<file path="config.mk">
export PLATFORM = asap7
export DESIGN_NAME = beam_topk_sort
export DESIGN_NICKNAME = d
export VERILOG_FILES = /design/src/rtl/beam_topk_sort.sv
export SDC_FILE = /design/constraint.sdc
export NUM_CORES = 2
export LEC_CHECK = 0
export ABC_AREA = 1
export ABC_CLOCK_PERIOD_IN_PS = 1370
export CAP_MARGIN = 25
export CORE_MARGIN = 1
export CORE_UTILIZATION = 40
export CORNER = WC
export CTS_CLUSTER_SIZE = 12
export DETAILED_ROUTE_END_ITERATION = 16
export DONT_BUFFER_PORTS = 1
export MAX_ROUTING_LAYER = M5
export PLACE_DENSITY = 0.62
export SLEW_MARGIN = 20
export SYNTH_ARGS = -nofsm -noshare
export SYNTH_HDL_FRONTEND = slang
export SYNTH_SLANG_ARGS = --single-unit
</file>
<file path="constraint.sdc">
# times in ps, capacitances in fF
create_clock -name i_clk -period 1370 [get_ports i_clk]
set_clock_uncertainty 15 [all_clocks]
set_input_delay 0 -clock i_clk [delete_from_list [all_inputs] [get_ports i_clk]]
set_output_delay 0 -clock i_clk [all_outputs]
set_load 2 [all_outputs]
</file>
<file path="src/rtl/beam_topk_sort.sv">
// =============================================================================
// beam_topk_sort
// -----------------------------------------------------------------------------
// Streaming top-K beam selector feeding the codeword selection stage.
//
// Per RBG the block receives NBEAM_IN unsigned beam powers in beam order, one
// per valid cycle, the first one flagged with i_pwr_sop. A sorted list of the
// BEAM strongest beams is maintained on the fly (one parallel insert per
// accepted sample). One cycle after the last beam of an RBG (the FLUSH cycle)
// the list is copied to the registered outputs. o_rbg_load is high for exactly
// the first cycle in which the new copy is visible.
//
// Ports
//   i_clk        clock
//   i_reset_n    synchronous reset, active low
//   i_pwr_vld    beam power sample valid
//   i_pwr_sop    qualifies i_pwr_vld: sample is beam 0 of a new RBG
//   i_pwr_data   unsigned beam power (PWR_W bits)
//   o_beam_idx   [BEAM-1:0][7:0] beam indices, entry 0 = strongest
//   o_beam_pwr   [BEAM-1:0][PWR_W-1:0] matching powers, same ordering
//   o_rbg_load   1-cycle pulse: o_beam_idx/o_beam_pwr updated this cycle
//   o_busy       high while an RBG is partially collected
//   o_err_sop    1-cycle pulse on a framing error
//
// Parameters
//   NBEAM_IN     beams per RBG, BEAM <= NBEAM_IN <= 128
//   BEAM         number of strongest beams kept
//   PWR_W        beam power width
// =============================================================================
module beam_topk_sort #(
    parameter int NBEAM_IN = 64,
    parameter int BEAM     = 16,
    parameter int PWR_W    = 32
) (
    input  logic                        i_clk,
    input  logic                        i_reset_n,
    input  logic                        i_pwr_vld,
    input  logic                        i_pwr_sop,
    input  logic [PWR_W-1:0]            i_pwr_data,
    output logic [BEAM-1:0][7:0]        o_beam_idx,
    output logic [BEAM-1:0][PWR_W-1:0]  o_beam_pwr,
    output logic                        o_rbg_load,
    output logic                        o_busy,
    output logic                        o_err_sop
);

    typedef enum logic [1:0] {
        ST_IDLE    = 2'd0,
        ST_COLLECT = 2'd1,
        ST_FLUSH   = 2'd2
    } state_t;

    // Counter value of the beam that closes an RBG.
    localparam logic [6:0] CNT_LAST_C = 7'(NBEAM_IN - 1);
    // A one-beam RBG is complete as soon as its sop sample is taken.
    localparam bit         SINGLE_C   = (NBEAM_IN == 1);

    // -------------------------------------------------------------------------
    // State
    // -------------------------------------------------------------------------
    state_t                         state_r;
    logic [6:0]                     cnt_r;
    logic [BEAM-1:0][PWR_W-1:0]     list_pwr_r;
    logic [BEAM-1:0][7:0]           list_idx_r;
    logic [BEAM-1:0]                list_vld_r;

    logic [BEAM-1:0][7:0]           beam_idx_r;
    logic [BEAM-1:0][PWR_W-1:0]     beam_pwr_r;
    logic                           rbg_load_r;
    logic                           busy_r;
    logic                           err_sop_r;

    // -------------------------------------------------------------------------
    // Combinational helpers
    // -------------------------------------------------------------------------
    logic                           start_s;      // vld & sop
    logic                           beam_s;       // vld & !sop
    logic [7:0]                     sample_idx_s;
    logic [BEAM-1:0]                ge_s;         // entry i stays above the sample
    logic [BEAM-1:0][PWR_W-1:0]     ins_pwr_s;
    logic [BEAM-1:0][7:0]           ins_idx_s;
    logic [BEAM-1:0]                ins_vld_s;
    logic [BEAM-1:0][PWR_W-1:0]     init_pwr_s;
    logic [BEAM-1:0][7:0]           init_idx_s;
    logic [BEAM-1:0]                init_vld_s;

    assign start_s      = i_pwr_vld &  i_pwr_sop;
    assign beam_s       = i_pwr_vld & ~i_pwr_sop;
    assign sample_idx_s = {1'b0, cnt_r};

    // Parallel compare of the incoming sample against every list entry.
    // Valid entries form a prefix and are sorted descending, so ge_s is a
    // run of ones followed by zeros; its length is the insert position.
    // Equal powers count as "stay above", so an equal beam never displaces
    // an earlier one and ties resolve to the lower beam index.
    always_comb begin
        ge_s = '0;
        for (int i = 0; i < BEAM; i++) begin
            ge_s[i] = list_vld_r[i] & (list_pwr_r[i] >= i_pwr_data);
        end
    end

    // Insert: entries above the position keep their slot, the first entry
    // below takes the sample and every later entry takes its upper
    // neighbour, dropping the last one. If all entries stay above, the
    // list is unchanged.
    always_comb begin
        ins_pwr_s = list_pwr_r;
        ins_idx_s = list_idx_r;
        ins_vld_s = list_vld_r;
        if (!ge_s[0]) begin
            ins_pwr_s[0] = i_pwr_data;
            ins_idx_s[0] = sample_idx_s;
            ins_vld_s[0] = 1'b1;
        end else begin
            ins_pwr_s[0] = list_pwr_r[0];
            ins_idx_s[0] = list_idx_r[0];
            ins_vld_s[0] = list_vld_r[0];
        end
        for (int i = 1; i < BEAM; i++) begin
            if (ge_s[i]) begin
                ins_pwr_s[i] = list_pwr_r[i];
                ins_idx_s[i] = list_idx_r[i];
                ins_vld_s[i] = list_vld_r[i];
            end else if (ge_s[i-1]) begin
                ins_pwr_s[i] = i_pwr_data;
                ins_idx_s[i] = sample_idx_s;
                ins_vld_s[i] = 1'b1;
            end else begin
                ins_pwr_s[i] = list_pwr_r[i-1];
                ins_idx_s[i] = list_idx_r[i-1];
                ins_vld_s[i] = list_vld_r[i-1];
            end
        end
    end

    // List contents when a new RBG starts: only the sop sample (beam 0).
    always_comb begin
        init_pwr_s    = '0;
        init_idx_s    = '0;
        init_vld_s    = '0;
        init_pwr_s[0] = i_pwr_data;
        init_idx_s[0] = 8'd0;
        init_vld_s[0] = 1'b1;
    end

    // -------------------------------------------------------------------------
    // Control FSM, sorted list and registered outputs.
    // -------------------------------------------------------------------------
    // FSM with list update, output copy and status pulses.
    always_ff @(posedge i_clk) begin
        if (!i_reset_n) begin
            state_r    <= ST_IDLE;
            cnt_r      <= 7'd0;
            list_pwr_r <= '0;
            list_idx_r <= '0;
            list_vld_r <= '0;
            for (int i = 0; i < BEAM; i++) begin
                beam_idx_r[i] <= 8'(i);
            end
            beam_pwr_r <= '0;
            rbg_load_r <= 1'b0;
            busy_r     <= 1'b0;
            err_sop_r  <= 1'b0;
        end else begin
            // Pulses default low; only the branches below raise them.
            rbg_load_r <= 1'b0;
            err_sop_r  <= 1'b0;
            case (state_r)
                ST_IDLE: begin
                    if (start_s) begin
                        list_pwr_r <= init_pwr_s;
                        list_idx_r <= init_idx_s;
                        list_vld_r <= init_vld_s;
                        cnt_r      <= 7'd1;
                        state_r    <= SINGLE_C ? ST_FLUSH : ST_COLLECT;
                        busy_r     <= !SINGLE_C;
                    end else if (beam_s) begin
                        // Beam without a preceding sop: dropped.
                        err_sop_r  <= 1'b1;
                    end else begin
                        state_r    <= ST_IDLE;
                    end
                end

                ST_COLLECT: begin
                    if (start_s) begin
                        // Early sop: the partial RBG is thrown away and the
                        // new one starts with this sample.
                        err_sop_r  <= 1'b1;
                        list_pwr_r <= init_pwr_s;
                        list_idx_r <= init_idx_s;
                        list_vld_r <= init_vld_s;
                        cnt_r      <= 7'd1;
                        state_r    <= SINGLE_C ? ST_FLUSH : ST_COLLECT;
                        busy_r     <= !SINGLE_C;
                    end else if (beam_s) begin
                        list_pwr_r <= ins_pwr_s;
                        list_idx_r <= ins_idx_s;
                        list_vld_r <= ins_vld_s;
                        cnt_r      <= cnt_r + 7'd1;
                        if (cnt_r == CNT_LAST_C) begin
                            state_r <= ST_FLUSH;
                            busy_r  <= 1'b0;
                        end else begin
                            state_r <= ST_COLLECT;
                        end
                    end else begin
                        // Gap cycle: everything holds.
                        state_r    <= ST_COLLECT;
                    end
                end

                ST_FLUSH: begin
                    // Publish the completed list (old contents, even if a
                    // new RBG starts in this same cycle).
                    beam_idx_r <= list_idx_r;
                    beam_pwr_r <= list_pwr_r;
                    rbg_load_r <= 1'b1;
                    if (start_s) begin
                        list_pwr_r <= init_pwr_s;
                        list_idx_r <= init_idx_s;
                        list_vld_r <= init_vld_s;
                        cnt_r      <= 7'd1;
                        state_r    <= SINGLE_C ? ST_FLUSH : ST_COLLECT;
                        busy_r     <= !SINGLE_C;
                    end else if (beam_s) begin
                        err_sop_r  <= 1'b1;
                        state_r    <= ST_IDLE;
                    end else begin
                        state_r    <= ST_IDLE;
                    end
                end

                default: begin
                    state_r    <= ST_IDLE;
                    cnt_r      <= 7'd0;
                    list_vld_r <= '0;
                    busy_r     <= 1'b0;
                end
            endcase
        end
    end

    assign o_beam_idx = beam_idx_r;
    assign o_beam_pwr = beam_pwr_r;
    assign o_rbg_load = rbg_load_r;
    assign o_busy     = busy_r;
    assign o_err_sop  = err_sop_r;

endmodule

</file>
======== After elaboration in Yosys (flattened, before gate mapping) ========
Index checks and enable logic that the tools add are counted.
word-level totals
  register bits after elaboration ......... 1308
  output and inout port bits .............. 643
  logic and storage cells ................. 307
operators by class
  add/sub/neg operators ................... 1
  $lt $le $gt $ge ......................... 16
  equality and inequality tests ........... 23
  multiplexer cells ....................... 126
  bitwise operators ....................... 19
  reductions and logical operators ........ 37
operators by type and width
  operator                                                         number
  512-bit 2-to-1 mux                                               3
  512-bit case mux with 2 select lines                             1
  32-bit 2-to-1 mux                                                31
  32-bit >= comparator                                             16
  128-bit 2-to-1 mux                                               3
  128-bit case mux with 2 select lines                             1
  8-bit 2-to-1 mux                                                 31
  4-bit AND reduction                                              16
  3-bit != test, second input constant                             19
  3-bit AND reduction                                              17
  16-bit 2-to-1 mux                                                3
  1-bit 2-to-1 mux                                                 40
  16-bit case mux with 2 select lines                              1
  7-bit 2-to-1 mux                                                 3
  1-bit bitwise AND                                                18
  7-bit case mux with 2 select lines                               1
  2-bit 2-to-1 mux                                                 5
  7-bit by 1-bit adder with 7-bit output, second input constant    1
  7-bit by 6-bit == test with 1-bit output, second input constant  1
  2-bit case mux with 3 select lines                               1
  1-bit case mux with 2 select lines                               2
  2-bit by 1-bit == test with 1-bit output, second input constant  1
  2-bit == test, second input constant                             1
  2-bit zero test                                                  1
  5 further kinds                                                  5

======== Longest topological paths before layout ========
  depth in word-level cells ............... 7
  gate-level depth with buffers ........... 19

======== Least setup slack after synthesis ========
Ideal clock, no wire load.
  path type ............................... register to register
  start point ............................. register list_pwr_r[445] in the netlist's numbering
  end point ............................... register list_pwr_r[437] in the netlist's numbering
  arrival ................................. 549.3 ps
  path slack .............................. 775.9 ps
  cell stages (with the launch flop) ...... 17
  path buffers ............................ 4
  cell sequence ........................... DFFHQNx1 -> BUFx2 -> NOR2x1 -> NOR2x1 -> NAND2x1 -> NOR2x1 -> NAND2x1 -> INVx1 -> NAND2x1 -> OAI21x1 -> AO21x1 -> BUFx2 -> NOR2x1 -> BUFx3 -> BUFx4f -> NAND2x1 -> AOI21x1
on the way
  word-level cells in the longest chain between the ends .. 4
ends and longest elaborated chain
  what                                  RTL line  source
  from (decl)                           63        logic [BEAM-1:0][PWR_W-1:0] list_pwr_r;
  from (signal assigned)                172       list_pwr_r <= init_pwr_s;
  from (signal assigned)                191       list_pwr_r <= init_pwr_s;
  from (signal assigned)                198       list_pwr_r <= ins_pwr_s;
  32-bit >= comparator                  99        ge_s[i] = list_vld_r[i] & (list_pwr_r[i] >= i_pwr_data);
  1-bit bitwise AND                     99
  3-bit != test (no source line)        n/a
  4-bit AND reduction (no source line)  n/a
Every way passes these cells.
A chain may end at the register's enable or synchronous reset.

======== Worst setup path in the final report ========
  start point ............................. register state_r[0]
  end point ............................... register list_idx_r[53] in the netlist's numbering
on the way
  word-level cells in the longest chain between the ends .. 4
  elaborated cells on any way between the ends .. 10
  those cells by class .................... eq/ne: 5; mux: 1; reduce/logical: 4
ends and longest elaborated chain
  what                                                                                             RTL line  source
  from (decl)                                                                                      61        state_t state_r;
  from (signal assigned)                                                                           176       state_r <= SINGLE_C ? ST_FLUSH : ST_COLLECT;
  from (signal assigned)                                                                           195       state_r <= SINGLE_C ? ST_FLUSH : ST_COLLECT;
  from (signal assigned)                                                                           225       state_r <= SINGLE_C ? ST_FLUSH : ST_COLLECT;
  2-bit == test or 2-bit zero test (tied branches)                                                 169       case (state_r)
  2-bit OR reduction (no source line)                                                              n/a
  2-bit by 1-bit != test with 1-bit output (no source line) or 2-bit nonzero test (tied branches)  n/a
  4-bit AND reduction (no source line)                                                             n/a
  to (signal assigned)                                                                             173       list_idx_r <= init_idx_s;
  to (signal assigned)                                                                             192       list_idx_r <= init_idx_s;
  to (signal assigned)                                                                             199       list_idx_r <= ins_idx_s;
  to (decl)                                                                                        64        logic [BEAM-1:0][7:0] list_idx_r;
Parallel ways exist; a longest one is shown, timed or not.

==> impl_metrics.py <==
metrics = {
    "status": {
        "status": "finished, final reports clean",
    },
    "setup_path": {
        "critical_path_arrival_ps": 1087,
        "crit_path_start_kind": "flip-flop",
        "crit_type": "reg2reg",
        "slowest_stage": "BUFx5",
        "path_cells": "NOR2x2 -> BUFx5 -> BUFx5 -> BUFx16f -> BUFx12f -> BUFx3 -> NOR2x1 -> BUFx3 -> BUFx12f -> NAND2x1 -> AOI21x1",
        "slowest_delay_ps": 127,
        "worstPathMaxFanout": 36,
        "reg2reg_slack_ps": 415,
        "critical_path_required_ps": 1502,
        "endpoint_kind": "flip-flop",
        "path_delay_family": "buffers and inverters",
        "worst-path-buf-inv": 7,
    },
    "timing": {
        "slew_headroom_pct": 14.29,
        "rsz0062_at_grt": "false",
        "fin_crit_sh_pct": 69.72,
        "timing.fmax_mhz": 1047,
        "setup_viol": 0,
        "period_needed_ps": 955.1,
        "worst_slew_pin_slew_ps": 274.3,
        "hold_viol": 0,
        "slew_viol_final": 0,
        "setup_tns_ps": 0,
    },
    "clock_tree": {
        "htree_levels": 3,
        "clock-sinks": 1276,
        "clk_latency_ps": 177,
        "cts_buffers": 120,
        "cts_setup_buffers": 0,
        "cts_tree": "done",
        "path_clk_slew_ps": 19,
        "hold_buffers": 264,
        "cts.path.max_buffers": 4,
        "root_buffer": "BUFx16f",
    },
    "final_layout": {
        "finish.utilization_pct": 41.86,
        "drive_above_1_share_pct": 23.46,
        "diodes": 0,
        "area_growth_pct": 4.061,
        "layout.nets": 10680,
        "fillers": 15930,
    },
    "synth": {
        "synth_area_per_cell_um2": 0.1186,
        "synth_commonest_cells": "1,661 x NAND2x1, 1,588 x INVx1, 1,291 x OAI21x1, 1,276 x DFFHQNx1, 1,257 x OA21x2",
        "synth.area.top_cells": "DFFHQNx1 29%, OAI21x1 12%, NAND2x1 11%",
        "async_flop_share_pct": 0,
        "seq_area_frac_synth_pct": 28.63,
        "synth_area_um2": 1300,
        "synth.most_common_cell": "NAND2x1",
        "syn_inst": 10960,
        "synth-main-ff-cell": "DFFHQNx1",
        "ys_seq_elements": 1276,
        "synth.distinct_cells": 35,
        "yosys_warnings": 1,
        "synth_top_area_share_pct": 28.63,
        "synth_top_cell_by_area": "DFFHQNx1",
    },
    "power_and_ir_drop": {
        "cellLeakagePower_nw": 17460,
        "power_density_nw_per_um2": 1600,
        "irDropWorstVdd_v": 0.001098,
    },
    "global_route": {
        "grt-ovfl-total": 0,
        "grt_pass1_wl_um": 57310,
        "grt_util_all_layers_pct": 18.04,
        "grt_pass1_vias": 81450,
        "grt_max_degree": 185,
    },
    "floorplanning": {
        "fp.dieArea_um2": 3481,
        "dieHeight_um": 59.00,
        "die_w_um": 59.00,
        "start_util_pct": 40.23,
        "fp-row-count": 210,
        "core-area_um2": 3230,
        "io_pins": 679,
    },
    "placed_design": {
        "portBuffers": 0,
        "globalplace.congestion": 0.6435,
        "dp_hpwl_um": 27770,
    },
    "routing": {
        "ant_nets": 0,
        "drc_errors": 0,
        "dr.pass1.iters": 5,
        "dr_total_vias": 95640,
        "wl_per_cell_um": 3.680,
        "vias_per_cell": 8.444,
        "routed_wl_um": 41680,
        "drt_iter0_markers": 1533,
    },
    "min_path": {
        "hold_class": "in2reg",
    },
    "job": {
        "maxCapViolations": 0,
    },
}
-- worst paths after layout --
kind | from | endpoint | depth (start not counted)
setup / recovery | state_r[0]$_SDFFE_PN0P_ | list_idx_r[53]$_SDFFE_PN0P_ | 11
hold / removal | i_pwr_data[4] | list_pwr_r[420]$_SDFFE_PN0P_ | 7
setup reg to reg | state_r[0]$_SDFFE_PN0P_ | list_idx_r[53]$_SDFFE_PN0P_ | 11
hold reg to reg | list_idx_r[120]$_SDFFE_PN0P_ | list_idx_r[120]$_SDFFE_PN0P_ | 3
-- registers in the layout, indices dropped and copies added, names as in the netlist --
name / flops
cnt_r: 7
list_idx_r: 112
list_pwr_r: 512
list_vld_r: 16
o_beam_idx: 112
o_beam_pwr: 512
o_busy: 1
o_err_sop: 1
o_rbg_load: 1
state_r: 2
-- placed cells by master (no fill, tap or decap), types with 30 or more instances in the layout --
master and instances:
AO21x1 86, BUFx6f 46, BUFx12f 30, NOR2x1 608, AND2x2 93, BUFx5 46
BUFx2 342, OA21x2 1257, DFFHQNx1 1267, XNOR2x2 134, INVx1 1567, AOI21x1 1202
NAND2x1 1661, NAND3x1 386, OAI21x1 1291, MAJx2 58, XOR2x2 248, BUFx24 120
AND3x1 39, BUFx3 37
-- logic make-up after synthesis --
family	share of synthesized area (%)
and+or+nand+nor	21.33
DFF	28.63
buffers and inverters	11.41
other	0.003366
adders and majority gates	0.5857
xor gates and xnor gates	4.728
AOI/OAI and AO/OA	33.31
-- metal layers --
metal | global-route usage [%] | wire (µm) | up-vias
M1 | - | - | 34180
M2 | 29.81 | 14610 | 54770
M3 | 28.75 | 20350 | 5802
M4 | 5.697 | 5143 | 890
M5 | 3.184 | 1584 | 0
M6 | - | 0 | 0
M7 | - | 0 | -
-- metrics by stage --
stage          std cells  total power, W  cell area, µm²  hold slack [ps]  worst slack, ps
6_report           11330        0.002164            1352            14.88            414.9
3_3_place_gp       10830        0.001080            1258            3.233            437.2
5_1_grt            11330        0.002205            1352            5.362            394.2
2_1_floorplan      10970        0.001102            1300            12.07            775.9
4_1_cts            11270        0.002159            1337           0.5180            411.9
3_5_place_dp       10830        0.001082            1259            10.40            434.0
-- area by class of cell --
class                   count  area [µm²]  area share (%)
flip-flops and latches   1276       372.3           27.53
clock buffers             171       55.74           4.122
multi-input cells        7149       779.2           57.62
tie cells                  16      0.6998         0.05175
clock inverters             3      0.9040         0.06685
inverters                1595       70.51           5.214
well taps                 632       18.43           1.363
repair buffers            485       54.43           4.025
-- worst reg2reg max path: cells and delay by family (launching register included) --
kind | cells | stage delay (ps)
buffers and inverters | 7 | 576
and+or+nand+nor | 3 | 201
DFF | 1 | 119
AOI/OAI and AO/OA | 1 | 17
-- power breakdown --
group	switching, W	total [W]	internal [W]	leakage (nW)
combinational	0.000136	0.000205	0.0000563	13000
sequential	0.00000699	0.000887	0.000877	3240
clock	0.000360	0.00107	0.000711	1240
(Power assumes the default switching activity.)
